The PDK used here is IHP SG13G2 with a modified .lib file: the timing, capacitance and power values were changed, while the .lef, .gds and wire RC files are unchanged. All results below are for the modified .lib, and differ from what the original PDK gives.

<file path="src/rtl/pc_fetch_ctrl_pkg.sv">
// Shared constants and types for the IF-stage fetch PC controller.
// Holds the reset fetch address, the instruction stride and FSM state type.
package pc_fetch_ctrl_pkg;

    localparam int unsigned ADDR_BUS_W   = 32;
    localparam logic [31:0] RESET_PC_DEF = 32'hBFC0_0000;
    localparam logic [31:0] INST_STRIDE  = 32'd4;

    typedef enum logic {
        BOOT = 1'b0,
        RUN  = 1'b1
    } fetch_state_e;

endpackage

</file>
<file path="src/rtl/pc_fetch_ctrl_if.sv">
// Fetch-control bundle between pipeline controller / ID / imem and IF.
// master: drives stall/flush/exc_pc/branch_*/inst_ready; slave: drives pc,
// rom_en, fetch_stall_req, fetch_addr_err and redirect_pending.
interface pc_fetch_ctrl_if #(
    parameter int AW = 32
);
    logic          stall;
    logic          flush;
    logic [AW-1:0] exc_pc;
    logic          branch_flag;
    logic [AW-1:0] branch_addr;
    logic          inst_ready;
    logic [AW-1:0] pc;
    logic          rom_en;
    logic          fetch_stall_req;
    logic          fetch_addr_err;
    logic          redirect_pending;

    modport master (
        output stall, flush, exc_pc, branch_flag, branch_addr, inst_ready,
        input  pc, rom_en, fetch_stall_req, fetch_addr_err, redirect_pending
    );

    modport slave (
        input  stall, flush, exc_pc, branch_flag, branch_addr, inst_ready,
        output pc, rom_en, fetch_stall_req, fetch_addr_err, redirect_pending
    );
endinterface

</file>
<file path="src/rtl/pc_fetch_ctrl_redirect_latch.sv">
// pc_redirect_latch: single-entry buffer for a branch target seen during stall.
// Ports: clk, rst, set_i/addr_i load, clr_i empties, valid_o/addr_o current entry.
module pc_redirect_latch #(
    parameter int AW = 32
) (
    input  logic          clk,
    input  logic          rst,
    input  logic          set_i,
    input  logic          clr_i,
    input  logic [AW-1:0] addr_i,
    output logic          valid_o,
    output logic [AW-1:0] addr_o
);
    logic          valid_q, valid_d;
    logic [AW-1:0] addr_q, addr_d;

    // Clear wins so a flush always empties the buffer.
    always_comb begin
        valid_d = valid_q;
        addr_d  = addr_q;
        if (clr_i) begin
            valid_d = 1'b0;
        end else if (set_i) begin
            valid_d = 1'b1;
            addr_d  = addr_i;
        end
    end

    always_ff @(posedge clk or posedge rst) begin
        if (rst) begin
            valid_q <= 1'b0;
            addr_q  <= '0;
        end else begin
            valid_q <= valid_d;
            addr_q  <= addr_d;
        end
    end

    assign valid_o = valid_q;
    assign addr_o  = addr_q;
endmodule

</file>
<file path="src/rtl/pc_fetch_ctrl.sv">
// IF-stage fetch PC and instruction-memory request controller.
// Ports: clk, rst (async high), bus (slave side of pc_fetch_ctrl_if).
module pc_fetch_ctrl
    import pc_fetch_ctrl_pkg::*;
#(
    parameter int                   ADDR_WIDTH = ADDR_BUS_W,
    parameter logic [ADDR_WIDTH-1:0] RESET_PC  = RESET_PC_DEF[ADDR_WIDTH-1:0]
) (
    input  logic          clk,
    input  logic          rst,
    pc_fetch_ctrl_if.slave bus
);
    fetch_state_e          state_q, state_d;
    logic [ADDR_WIDTH-1:0] pc_q, pc_d;
    logic                  rom_en;
    logic                  pend_set, pend_clr, pend_valid;
    logic [ADDR_WIDTH-1:0] pend_addr;

    // State register.
    always_ff @(posedge clk or posedge rst) begin
        if (rst) state_q <= BOOT;
        else     state_q <= state_d;
    end

    // BOOT lasts one cycle; RUN holds until reset.
    always_comb begin
        state_d = state_q;
        unique case (state_q)
            BOOT: state_d = RUN;
            RUN:  state_d = RUN;
            default: state_d = BOOT;
        endcase
    end

    // Outputs of the FSM.
    always_comb begin
        rom_en = (state_q == RUN);
    end

    // Next-PC selection; flush beats everything, even in BOOT.
    always_comb begin
        pc_d     = pc_q;
        pend_set = 1'b0;
        pend_clr = 1'b0;
        if (bus.flush) begin
            pc_d     = bus.exc_pc;
            pend_clr = 1'b1;
        end else if (state_q == RUN) begin
            if (bus.stall) begin
                pend_set = bus.branch_flag;
            end else if (pend_valid) begin
                // A buffered target wins over a same-cycle branch.
                pc_d     = pend_addr;
                pend_clr = 1'b1;
            end else if (bus.branch_flag) begin
                pc_d = bus.branch_addr;
            end else begin
                pc_d = pc_q + ADDR_WIDTH'(INST_STRIDE);
            end
        end
    end

    always_ff @(posedge clk or posedge rst) begin
        if (rst) pc_q <= RESET_PC;
        else     pc_q <= pc_d;
    end

    pc_redirect_latch #(
        .AW(ADDR_WIDTH)
    ) u_redirect (
        .clk    (clk),
        .rst    (rst),
        .set_i  (pend_set),
        .clr_i  (pend_clr),
        .addr_i (bus.branch_addr),
        .valid_o(pend_valid),
        .addr_o (pend_addr)
    );

    assign bus.pc               = pc_q;
    assign bus.rom_en           = rom_en;
    assign bus.fetch_stall_req  = rom_en & ~bus.inst_ready;
    assign bus.fetch_addr_err   = rom_en & (|pc_q[1:0]);
    assign bus.redirect_pending = pend_valid;
endmodule

</file>
<file path="src/flat_wrapper.sv">
// flat-port wrapper written by rule: the top's interface ports become plain ports
module pc_fetch_ctrl_flat import pc_fetch_ctrl_pkg::*;
#(
    parameter int                   ADDR_WIDTH = ADDR_BUS_W,
    parameter logic [ADDR_WIDTH-1:0] RESET_PC  = RESET_PC_DEF[ADDR_WIDTH-1:0]
)
  (clk, rst, bus_stall, bus_flush, bus_exc_pc, bus_branch_flag, bus_branch_addr, bus_inst_ready, bus_pc, bus_rom_en, bus_fetch_stall_req, bus_fetch_addr_err, bus_redirect_pending);
  pc_fetch_ctrl_if #(.AW(32)) bus_i ();
  input  logic clk;
  input  logic rst;
  input wire logic [$bits(bus_i.stall)-1:0] bus_stall;
  input wire logic [$bits(bus_i.flush)-1:0] bus_flush;
  input wire logic [$bits(bus_i.exc_pc)-1:0] bus_exc_pc;
  input wire logic [$bits(bus_i.branch_flag)-1:0] bus_branch_flag;
  input wire logic [$bits(bus_i.branch_addr)-1:0] bus_branch_addr;
  input wire logic [$bits(bus_i.inst_ready)-1:0] bus_inst_ready;
  output wire logic [$bits(bus_i.pc)-1:0] bus_pc;
  output wire logic [$bits(bus_i.rom_en)-1:0] bus_rom_en;
  output wire logic [$bits(bus_i.fetch_stall_req)-1:0] bus_fetch_stall_req;
  output wire logic [$bits(bus_i.fetch_addr_err)-1:0] bus_fetch_addr_err;
  output wire logic [$bits(bus_i.redirect_pending)-1:0] bus_redirect_pending;
  assign bus_i.stall = bus_stall;
  assign bus_i.flush = bus_flush;
  assign bus_i.exc_pc = bus_exc_pc;
  assign bus_i.branch_flag = bus_branch_flag;
  assign bus_i.branch_addr = bus_branch_addr;
  assign bus_i.inst_ready = bus_inst_ready;
  assign bus_pc = bus_i.pc;
  assign bus_rom_en = bus_i.rom_en;
  assign bus_fetch_stall_req = bus_i.fetch_stall_req;
  assign bus_fetch_addr_err = bus_i.fetch_addr_err;
  assign bus_redirect_pending = bus_i.redirect_pending;
  pc_fetch_ctrl #(.ADDR_WIDTH(ADDR_WIDTH), .RESET_PC(RESET_PC)) u_core (.clk(clk), .rst(rst), .bus(bus_i));
endmodule
</file>
<file path="config.mk">
export PLATFORM = ihp-sg13g2
export DESIGN_NAME = pc_fetch_ctrl_flat
export DESIGN_NICKNAME = d
export VERILOG_FILES = /design/src/rtl/pc_fetch_ctrl_pkg.sv /design/src/rtl/pc_fetch_ctrl_if.sv /design/src/rtl/pc_fetch_ctrl_redirect_latch.sv /design/src/rtl/pc_fetch_ctrl.sv /design/src/flat_wrapper.sv
export SDC_FILE = /design/constraint.sdc
export NUM_CORES = 1
export LEC_CHECK = 0
export BUFFER_PORTS_ARGS = -buffer_cell sg13g2_buf_4
export CORE_MARGIN = 20
export CORE_UTILIZATION = 50
export DETAILED_ROUTE_END_ITERATION = 12
export GPL_ROUTABILITY_DRIVEN = 0
export LIB_FILES = /design/modified/sg13g2_stdcell_typ_1p20V_25C.lib
export PLACE_DENSITY = 0.8
export SLEW_MARGIN = 10
export SYNTH_ARGS = -nofsm -noshare
export SYNTH_HDL_FRONTEND = slang
export SYNTH_HIERARCHICAL = 1
export SYNTH_SLANG_ARGS = --single-unit
</file>
<file path="constraint.sdc">
create_clock -name clk -period 1.5 [get_ports clk]
set_clock_uncertainty 0.2 [all_clocks]
set_input_delay 0.3 -clock clk [delete_from_list [all_inputs] [get_ports clk]]
set_output_delay 0.3 -clock clk [all_outputs]
set_load 0.01 [all_outputs]
</file>
<file path="ihp-sg13g2_excerpts/config.mk">
# Excerpt of ihp-sg13g2/config.mk
# The design's config.mk overrides what is set with ?=.
export DONT_USE_CELLS += \
sg13g2_lgcp_1 \
sg13g2_sighold \
sg13g2_slgcp_1 \
sg13g2_dfrbp_2
export IO_PLACER_V ?= Metal2
export IO_PLACER_H ?= Metal3
export CORE_MARGIN ?= 17.5
export PLACE_DENSITY ?= 0.65
export MIN_ROUTING_LAYER    ?= Metal2
export MAX_ROUTING_LAYER    ?= Metal5
</file>
<file path="ihp-sg13g2_excerpts/tech.lef">
# Excerpt of ihp-sg13g2/lef/sg13g2_tech.lef
LAYER Metal2
  TYPE ROUTING ;
  DIRECTION VERTICAL ;
  PITCH 0.48 ;
  WIDTH 0.20 ;
END Metal2
LAYER Metal3
  TYPE ROUTING ;
  DIRECTION HORIZONTAL ;
  PITCH 0.42 ;
  WIDTH 0.20 ;
END Metal3
LAYER Metal4
  TYPE ROUTING ;
  DIRECTION VERTICAL ;
  PITCH 0.48 ;
  WIDTH 0.20 ;
END Metal4
LAYER Metal5
  TYPE ROUTING ;
  DIRECTION HORIZONTAL ;
  PITCH 0.42 ;
  WIDTH 0.20 ;
END Metal5
# Excerpt of ihp-sg13g2/lef/sg13g2_stdcell.lef
SITE CoreSite
  CLASS CORE ;
  SIZE 0.48 BY 3.78 ;
END CoreSite
</file>
<file path="ihp-sg13g2_excerpts/setRC.tcl">
# Excerpt of ihp-sg13g2/setRC.tcl
# kohm/um and pF/um, for estimates until the routed wires are extracted.
set_layer_rc -layer Metal2 -resistance 2.53519E-03 -capacitance 1.69121E-04
set_layer_rc -layer Metal3 -resistance 1.54329E-03 -capacitance 1.82832E-04
set_layer_rc -layer Metal4 -resistance 6.31424E-04 -capacitance 1.66454E-04
set_layer_rc -layer Metal5 -resistance 6.84051E-04 -capacitance 8.57431E-05
set_wire_rc -signal -resistance 2.07259E-03 -capacitance 1.73072E-04
set_wire_rc -clock -resistance 2.48603E-03 -capacitance 1.44812E-04
</file>
<file path="ihp-sg13g2_excerpts/modified/cells.lib">
/* modified .lib: these are not the original PDK's values */
/* Excerpt of the modified library that the flow read. It holds, for a selection of cell families,
   the type with the most total area after synthesis. It also covers part of the worst setup path
   after synthesis. Delay tables are given for some arcs of that path, cut to the rows and columns
   near its slews and loads. Where several tables fit an arc's edges, the slowest sets its delay;
   tables that set no delay on this path are left out. The other tables are samples, cut to their
   first index points. Other cells, attributes and tables are omitted. */
/* /design/modified/sg13g2_stdcell_typ_1p20V_25C.lib (modified) */
library (sg13g2_stdcell_typ_1p20V_25C) {
  delay_model : table_lookup;
  capacitive_load_unit (1,pf);
  leakage_power_unit : "1pW";
  time_unit : "1ns";
  voltage_unit : "1V";
  input_threshold_pct_fall : 50;
  input_threshold_pct_rise : 50;
  nom_voltage : 1.2;
  output_threshold_pct_fall : 50;
  output_threshold_pct_rise : 50;
  slew_lower_threshold_pct_fall : 20;
  slew_lower_threshold_pct_rise : 20;
  slew_upper_threshold_pct_fall : 80;
  slew_upper_threshold_pct_rise : 80;
  power_lut_template (POWER_7x7ds1) {
    variable_1 : input_transition_time;
    variable_2 : total_output_net_capacitance;
  }
  lu_table_template (TIMING_DELAY_7x7ds1) {
    variable_1 : input_net_transition;
    variable_2 : total_output_net_capacitance;
  }
  power_lut_template (passive_POWER_7x1ds1) {
    variable_1 : input_transition_time;
  }
  cell (sg13g2_a221oi_1) {
    area : 14.5152;
    cell_leakage_power : 162.592;
    pin (Y) {
      direction : "output";
      function : "!((A1*A2)+(B1*B2)+C1)";
      timing () {
        related_pin : "C1";
        timing_sense : negative_unate;
        timing_type : combinational;
        when : "(!A1 * !A2 * B1 * !B2)";
        cell_rise (TIMING_DELAY_7x7ds1) {
          index_1 ("0.0186, 0.0966");
          index_2 ("0.001, 0.0234");
          values ( \
            "0.0681356, 0.255231", \
            "0.0999414, 0.291402" \
          );
        }
      }
      internal_power () {
        related_pin : "C1";
        rise_power (POWER_7x7ds1) {
          index_1 ("0.0186, 0.0966");
          index_2 ("0.001, 0.0234, 0.039");
          values ( \
            "0.00322496, 0.00349535, 0.00349625", \
            "0.00310097, 0.00328855, 0.00331848" \
          );
        }
      }
    }
    pin (A1) {
      direction : "input";
      capacitance : 0.00237324;
    }
    pin (A2) {
      direction : "input";
      capacitance : 0.00240198;
    }
    pin (B1) {
      direction : "input";
      capacitance : 0.00233962;
    }
    pin (B2) {
      direction : "input";
      capacitance : 0.00241647;
    }
    pin (C1) {
      direction : "input";
      capacitance : 0.00228472;
    }
  }
  cell (sg13g2_and4_1) {
    area : 14.5152;
    cell_leakage_power : 91.1454;
    pin (X) {
      direction : "output";
      function : "(A*B*C*D)";
      timing () {
        related_pin : "B";
        timing_sense : positive_unate;
        timing_type : combinational;
        cell_rise (TIMING_DELAY_7x7ds1) {
          index_1 ("0.0186, 0.0966");
          index_2 ("0.001, 0.0234");
          values ( \
            "0.167134, 0.276144", \
            "0.20573, 0.315114" \
          );
        }
      }
    }
    pin (A) {
      direction : "input";
      capacitance : 0.00244086;
    }
    pin (B) {
      direction : "input";
      capacitance : 0.00257066;
    }
    pin (C) {
      direction : "input";
      capacitance : 0.00256593;
    }
    pin (D) {
      direction : "input";
      capacitance : 0.00257412;
    }
  }
  cell (sg13g2_buf_1) {
    area : 7.2576;
    cell_leakage_power : 122.452;
    pin (X) {
      direction : "output";
      function : "A";
    }
    pin (A) {
      direction : "input";
      capacitance : 0.00210495;
    }
  }
  cell (sg13g2_buf_8) {
    area : 23.5872;
    pin (X) {
      direction : "output";
      function : "A";
      timing () {
        related_pin : "A";
        timing_sense : positive_unate;
        timing_type : combinational;
        cell_rise (TIMING_DELAY_7x7ds1) {
          index_1 ("0.0186, 0.0966");
          index_2 ("0.001, 0.1872");
          values ( \
            "0.0480485, 0.110691", \
            "0.0805635, 0.144218" \
          );
        }
      }
    }
    pin (A) {
      direction : "input";
      capacitance : 0.00796618;
    }
  }
  cell (sg13g2_dfrbpq_1) {
    area : 48.9888;
    cell_leakage_power : 331.835;
    pin (Q) {
      direction : "output";
      function : "IQ";
      timing () {
        related_pin : "CLK";
        timing_sense : non_unate;
        timing_type : rising_edge;
        cell_rise (TIMING_DELAY_7x7ds1) {
          index_1 ("0.0186, 0.0966");
          index_2 ("0.0234, 0.039");
          values ( \
            "0.194969, 0.233087", \
            "0.228538, 0.266758" \
          );
        }
      }
    }
    pin (CLK) {
      direction : "input";
      capacitance : 0.00276968;
      internal_power () {
        rise_power (passive_POWER_7x1ds1) {
          index_1 ("0.0186, 0.0966, 0.174");
          values ( \
            "0.00905838, 0.00874161, 0.00876326" \
          );
        }
      }
    }
    pin (D) {
      direction : "input";
      capacitance : 0.00141962;
    }
    pin (RESET_B) {
      direction : "input";
      capacitance : 0.00508666;
    }
    ff (IQ,IQN) {
      clear : "RESET_B'";
      clocked_on : "CLK";
      next_state : "D";
    }
  }
  cell (sg13g2_inv_1) {
    area : 5.4432;
    cell_leakage_power : 76.2339;
    pin (Y) {
      direction : "output";
      function : "!(A)";
      timing () {
        related_pin : "A";
        timing_sense : negative_unate;
        timing_type : combinational;
        cell_rise (TIMING_DELAY_7x7ds1) {
          index_1 ("0.0186, 0.0966");
          index_2 ("0.001, 0.0234, 0.039");
          values ( \
            "0.0146009, 0.0602768, 0.0909773", \
            "0.0282817, 0.0904391, 0.122363" \
          );
        }
      }
    }
    pin (A) {
      direction : "input";
      capacitance : 0.00215059;
    }
  }
  cell (sg13g2_mux2_1) {
    area : 18.144;
    cell_leakage_power : 268.51;
    pin (X) {
      direction : "output";
      function : "(!S*A0)+(S*A1)";
      timing () {
        related_pin : "A0";
        timing_sense : positive_unate;
        timing_type : combinational;
        cell_rise (TIMING_DELAY_7x7ds1) {
          index_1 ("0.0186, 0.0966");
          index_2 ("0.001, 0.0234, 0.039");
          values ( \
            "0.0917597, 0.173782, 0.225339", \
            "0.133007, 0.215416, 0.267085" \
          );
        }
      }
      internal_power () {
        related_pin : "S";
        rise_power (POWER_7x7ds1) {
          index_1 ("0.0186, 0.0966, 0.174");
          index_2 ("0.001, 0.0234");
          values ( \
            "0.00889523, 0.00926822", \
            "0.00880572, 0.0091598", \
            "0.00877515, 0.00905984" \
          );
        }
      }
    }
    pin (A0) {
      direction : "input";
      capacitance : 0.00247469;
    }
    pin (A1) {
      direction : "input";
      capacitance : 0.0025673;
    }
    pin (S) {
      direction : "input";
      capacitance : 0.00449478;
    }
  }
  cell (sg13g2_nand2b_1) {
    area : 9.072;
    cell_leakage_power : 97.7497;
    pin (Y) {
      direction : "output";
      function : "!(!A_N*B)";
      timing () {
        related_pin : "A_N";
        timing_sense : positive_unate;
        timing_type : combinational;
        cell_rise (TIMING_DELAY_7x7ds1) {
          index_1 ("0.0186, 0.0966");
          index_2 ("0.001, 0.0234, 0.039");
          values ( \
            "0.0416719, 0.0940504, 0.128867", \
            "0.0683529, 0.121188, 0.156154" \
          );
        }
      }
    }
    pin (A_N) {
      direction : "input";
      capacitance : 0.00197312;
    }
    pin (B) {
      direction : "input";
      capacitance : 0.00266233;
    }
  }
  cell (sg13g2_nor2_1) {
    area : 7.2576;
    cell_leakage_power : 96.1913;
    pin (Y) {
      direction : "output";
      function : "!(A+B)";
    }
    pin (A) {
      direction : "input";
      capacitance : 0.00234132;
    }
    pin (B) {
      direction : "input";
      capacitance : 0.00224768;
    }
  }
  cell (sg13g2_nor4_1) {
    area : 10.8864;
    pin (Y) {
      direction : "output";
      function : "!(A+B+C+D)";
      timing () {
        related_pin : "D";
        timing_sense : negative_unate;
        timing_type : combinational;
        cell_fall (TIMING_DELAY_7x7ds1) {
          index_1 ("0.0186, 0.0966");
          index_2 ("0.001, 0.0234");
          values ( \
            "0.0175627, 0.0529465", \
            "0.0352885, 0.0852378" \
          );
        }
      }
    }
    pin (A) {
      direction : "input";
      capacitance : 0.0022998;
    }
    pin (B) {
      direction : "input";
      capacitance : 0.00231231;
    }
    pin (C) {
      direction : "input";
      capacitance : 0.00228869;
    }
    pin (D) {
      direction : "input";
      capacitance : 0.00218109;
    }
  }
  cell (sg13g2_o21ai_1) {
    area : 9.072;
    cell_leakage_power : 81.0496;
    pin (Y) {
      direction : "output";
      function : "!((A1+A2)*B1)";
      timing () {
        related_pin : "A1";
        timing_sense : negative_unate;
        timing_type : combinational;
        cell_rise (TIMING_DELAY_7x7ds1) {
          index_1 ("0.0186, 0.0966");
          index_2 ("0.001, 0.0234");
          values ( \
            "0.0741941, 0.248226", \
            "0.105837, 0.284196" \
          );
        }
      }
    }
    pin (A1) {
      direction : "input";
      capacitance : 0.00306811;
    }
    pin (A2) {
      direction : "input";
      capacitance : 0.00303995;
    }
    pin (B1) {
      direction : "input";
      capacitance : 0.00292076;
    }
  }
  cell (sg13g2_or2_1) {
    area : 9.072;
    cell_leakage_power : 130.98;
    pin (X) {
      direction : "output";
      function : "(A+B)";
      timing () {
        related_pin : "A";
        timing_sense : positive_unate;
        timing_type : combinational;
        cell_rise (TIMING_DELAY_7x7ds1) {
          index_1 ("0.0186, 0.0966, 0.174");
          index_2 ("0.001, 0.0234, 0.039");
          values ( \
            "0.045657, 0.0990962, 0.134277", \
            "0.0757596, 0.129623, 0.164846", \
            "0.0951726, 0.14974, 0.18493" \
          );
        }
      }
    }
    pin (A) {
      direction : "input";
      capacitance : 0.00227125;
    }
    pin (B) {
      direction : "input";
      capacitance : 0.00211335;
    }
  }
  cell (sg13g2_tiehi) {
    area : 7.2576;
    cell_leakage_power : 51.0982;
    pin (L_HI) {
      direction : "output";
      function : "1";
    }
  }
  cell (sg13g2_xnor2_1) {
    area : 14.5152;
    cell_leakage_power : 142.18;
    pin (Y) {
      direction : "output";
      function : "!(A^B)";
      timing () {
        related_pin : "A";
        timing_sense : non_unate;
        timing_type : combinational;
        cell_rise (TIMING_DELAY_7x7ds1) {
          index_1 ("0.0186, 0.0966, 0.174");
          index_2 ("0.001, 0.0234, 0.039");
          values ( \
            "0.0647314, 0.221834, 0.328853", \
            "0.097506, 0.260114, 0.367566", \
            "0.117866, 0.293177, 0.401557" \
          );
        }
      }
    }
    pin (A) {
      direction : "input";
      capacitance : 0.00607153;
    }
    pin (B) {
      direction : "input";
      capacitance : 0.00549537;
    }
  }
}
</file>
The following results are with the modified .lib, not the original.
# ---- The excerpt's cells in the synthesized netlist
# cell_type n total_area_um2
set synth_cells_by_type {}
lappend synth_cells_by_type {dfrbpq_1 66 3233.3}
lappend synth_cells_by_type {a221oi_1 45 653.2}
lappend synth_cells_by_type {mux2_1 35 635.0}
lappend synth_cells_by_type {o21ai_1 34 308.4}
lappend synth_cells_by_type {nor2_1 29 210.5}
lappend synth_cells_by_type {nand2b_1 21 190.5}
lappend synth_cells_by_type {buf_1 25 181.4}
lappend synth_cells_by_type {nor4_1 16 174.2}
lappend synth_cells_by_type {inv_1 29 157.9}
lappend synth_cells_by_type {and4_1 7 101.6}
lappend synth_cells_by_type {buf_8 3 70.8}
lappend synth_cells_by_type {or2_1 6 54.4}
lappend synth_cells_by_type {xnor2_1 1 14.5}
lappend synth_cells_by_type {tiehi 1 7.3}
lappend synth_cells_by_type {{other types (20)} 130 1418.4}
lappend synth_cells_by_type {total 448 7411.3}

# ---- Slew, load and delay along the worst setup path after synthesis
# OpenSTA, ideal clock, no wires.
dict set report synth_launch {
  kind {reg-to-reg}
  launch_clock_arrival_ns 0.0000
}
# cell_type arc edge_in_out input_slew_ns fanout load_cap_pF cell_delay_ns out_arrival_ns
set synth_arcs {}
lappend synth_arcs {dfrbpq_1 CLK->Q rise->rise 0.0000 6 0.0270 0.1957 0.1957}
lappend synth_arcs {and4_2 C->X rise->rise 0.1033 6 0.0166 0.3000 0.4957}
lappend synth_arcs {and4_1 C->X rise->rise 0.0910 1 0.0025 0.2194 0.7150}
lappend synth_arcs {buf_2 A->X rise->rise 0.0490 4 0.0214 0.0878 0.8029}
lappend synth_arcs {buf_8 A->X rise->rise 0.0478 10 0.0262 0.0687 0.8716}
lappend synth_arcs {and4_1 B->X rise->rise 0.0239 2 0.0046 0.1872 1.0588}
lappend synth_arcs {nor4_1 D->Y rise->fall 0.0592 1 0.0022 0.0291 1.0879}
lappend synth_arcs {a221oi_1 C1->Y fall->rise 0.0215 1 0.0014 0.0728 1.1607}
dict set report synth_path_end {
  arrival_time_ns 1.1607
  t_required_ns 1.1756
  path_slack_ns 0.0149
}

The following results are with the modified .lib, not the original.
==> summary.md <==
| Metric | Value |
|---|---|
| Area delta synth->final | `32.5%` |
| Pre-antenna DRT Iters | `5` |
| Total track usage | `9.97%` |
| Post-CTS Hold Buffers | `0` |
| IO Pins | `106` |
| H-tree depth | `4` |
| Crit path top cell by count | `buf_8` |
| Vias per inst | `6.85` |
| Pwr/cell area | `458 nW/µm²` |
| Grt total ovfl | `0` |
| Yosys warns | `5` |
| Antenna violations before repair | `0` |
| Max-fanout violation count | `1` |
| #FFs+latches synth | `66` |
| Fillers | `666` |
| Post-Syn Area | `7410 µm²` |
| Final cell count without fillers | `639` |
| Starting Density | `52.1%` |
| Final net count | `697` |
| CP Launch Type | `flop` |
| Number of max-cap violations | `0` |
| Avg Cell Area, Syn | `16.5 µm²` |
| Reg clk slew, reported paths | `30 ps` |
| Die ar. | `26200 µm²` |
| Detailed placer's ending HPWL | `15.4 mm` |
| Die height | `162 µm` |
| Global-route wire length before repair | `29.5 mm` |
| Synth unique cells | `34` |
| Die Width | `162 µm` |
| Syn Nets | `518` |
| Maximum number of pins on one net before global-route repair | `17` |
| Max Clk Rate | `672 MHz` |
| # DRC | `0` |
| Period utilization | `99.2%` |
| Hold crit path type | `in2reg` |
| Routed len/inst | `30.1 µm` |
| Setup ws final | `11.4 ps` |
| Tightest Pin Transition | `246 ps` |
| Cell Chain, Critical Path | `and4_2, and4_1, buf_8, buf_8, nand4_1, a221oi_1, nand2b_1` |
| ANT cells | `0` |
| ANT nets after route | `0` |
| Gate Count Post-Synth | `448` |
| Peak VDD IR | `13400 µV` |
| Clock root buffer | `buf_4` |
| WP data arrival | `1460 ps` |
| Slowest-stage cell, CP | `and4_2` |
| Standard-cell row count | `31` |
| Vias in the first global route | `4206` |
| Sequential area share after synthesis | `43.6%` |
| CTS tree | `built` |
| Sink Count | `66` |
| Crit-path leading delay family | `simple AND/OR/NAND/NOR gates` |
| Worst stage delay on the critical path | `250 ps` |
| Slew margin rel. | `90.2%` |
| Inst Count DP | `606` |
| Max Fanout on Critical Path | `8` |
| DR iter-0 viols | `347` |
| Final max-slew violation count | `0` |
| Final setup viols | `0` |
| Worst skew pair latency | `270 ps` |
| Place WS | `11.9 ps` |
| WP buf/inv | `2` |
| Final wirelength | `19.2 mm` |
| Buffers on Ports | `105` |
| Failing checks | `fanout limit` |
| Clock buffer depth | `2` |
| Leakage | `321 nW` |
| Share of cells above drive strength 1 | `25.5%` |
| TritonCTS Buffers | `17` |
| Final min period | `1490 ps` |
| Outcome | `complete, but fails checks` |
| Critical Path RT | `1470 ps` |
| Tapcells | `0` |
| WS Path Type | `reg2reg` |
| Core box area | `14200 µm²` |
| Detailed-route via count | `4376` |
| Total power | `0.00450 W` |
| Setup crit end kind | `flop` |
| Final hold vios | `0` |
-- sequential cells by signal, indices dropped and copies added, names as in the netlist --
register and cells:
u_core/bus.pc 32, u_core/bus.rom_en 1, u_core/u_redirect/valid_o 1, u_core/u_redirect/addr_o 32
-- layer usage --
layer | GRT usage (%) | wire (µm) | up-vias
Metal1 | - | - | 2105
Metal2 | 27.4 | 10300 | 2019
Metal3 | 13.7 | 7540 | 252
Metal4 | 0.559 | 1410 | 0
Metal5 | 0 | 0 | -
-- logic make-up (layout without fill, tap and decap cells) --
kind of cell | after synthesis | count (layout) | synth area share, %
multiplexers | 37 | 37 | 9.11
other | 1 | 1 | 0.0979
flip-flops | 66 | 66 | 43.6
buffers and inverters | 62 | 253 | 7.61
XOR/XNOR | 2 | 2 | 0.392
AO/OA/AOI/OAI | 116 | 116 | 18.1
AND/OR/NAND/NOR | 164 | 164 | 21.1
-- final timing paths --
path	start	slack (ps)	endpoint	cells past startpoint
worst max-delay path	u_core/bus.pc[4]	10	u_core/bus.pc[15]	7
worst min-delay path	bus_exc_pc[0]	20	u_core/bus.pc[0]	3
worst max register to register	u_core/bus.pc[4]	10	u_core/bus.pc[15]	7
worst min register to register	u_core/bus.pc[27]	50	u_core/bus.pc[27]	2
max in group asynchronous	rst	710	u_core/bus.pc[14]	3
min in group asynchronous	rst	100	u_core/bus.pc[11]	2
-- Yosys cell counts, drive strengths merged --
master,instances,share of area (%)
a21o,5,0.86
nand3,16,2.0
xor2,1,0.20
nor4,16,2.4
a22oi,13,1.9
nor3,13,1.6
nor2b,7,0.91
nand4,10,1.5
a221oi,45,8.8
tiehi,1,0.098
mux2,37,9.1
a21oi,19,2.3
and2,4,0.51
o21ai,34,4.2
nand3b,5,0.86
buf,33,5.5
and3,5,0.86
or2,6,0.73
nand2b,21,2.6
xnor2,1,0.20
inv,29,2.1
dfrbpq,66,44
nand2,19,1.9
or3,3,0.51
and4,10,2.0
nor2,29,2.8
-- where the power goes --
part           total [W]  internal [W]  switching [W]
clock network    0.00131      0.000781       0.000524
registers        0.00238       0.00226       0.000121
logic           0.000809      0.000413       0.000395
total            0.00450       0.00346        0.00104
-- timing repair --
| action | in CTS | in global routing |
|---|---|---|
| pin swaps | 2 | 8 |
| endpoints found under the setup margin | 2 | 5 |
| setup buffers | 0 | 2 |
| gates resized for setup | 0 | 7 |
-- cell type report --
cell class                 instances  area [µm²]  area share [%]
clock buffer                      31         519            5.28
inverter                          29         158            1.61
multi-input combinational        319        3610            36.7
sequential                        66        3230            32.9
tie                                1        7.26          0.0739
timing repair buffer             193        2300            23.4
-- cells in the final DEF (no fill, tap or decap), drive strengths merged --
| cell | netlist | routed |
|---|---|---|
| a21o | 5 | 5 |
| a21oi | 19 | 19 |
| a221oi | 45 | 45 |
| a22oi | 13 | 13 |
| and2 | 4 | 4 |
| and3 | 5 | 5 |
| and4 | 10 | 10 |
| buf | 33 | 224 |
| dfrbpq | 66 | 66 |
| inv | 29 | 29 |
| mux2 | 37 | 37 |
| nand2 | 19 | 19 |
| nand2b | 21 | 21 |
| nand3 | 16 | 16 |
| nand3b | 5 | 5 |
| nand4 | 10 | 10 |
| nor2 | 29 | 29 |
| nor2b | 7 | 7 |
| nor3 | 13 | 13 |
| nor4 | 16 | 16 |
| o21ai | 34 | 34 |
| or2 | 6 | 6 |
| or3 | 3 | 3 |
| tiehi | 1 | 1 |
| xnor2 | 1 | 1 |
| xor2 | 1 | 1 |
-- per-stage QoR --
| step | TNS (ps) | util [%] | hold WS [ps] | area [µm²] |
|---|---|---|---|---|
| 2_1_floorplan | 0 | - | 28.1 | 7410 |
| 3_3_place_gp | 0 | 65.0 | 41.3 | 9250 |
| 3_5_place_dp | 0 | 65.0 | 41.8 | 9250 |
| 4_1_cts | 0 | 68.7 | 8.34 | 9770 |
| 5_1_grt | -22.6 | 69.0 | 0.640 | 9820 |
| 6_report | 0 | 69.0 | 24.3 | 9820 |
-- worst reg2reg max path, stage by stage (launching register included) --
cell and delay [ps]:
dfrbpq_1 160, and4_2 250, and4_1 250, buf_8 90, buf_8 60, nand4_1 80, a221oi_1 200, nand2b_1 100
(Power assumes the default switching activity.)
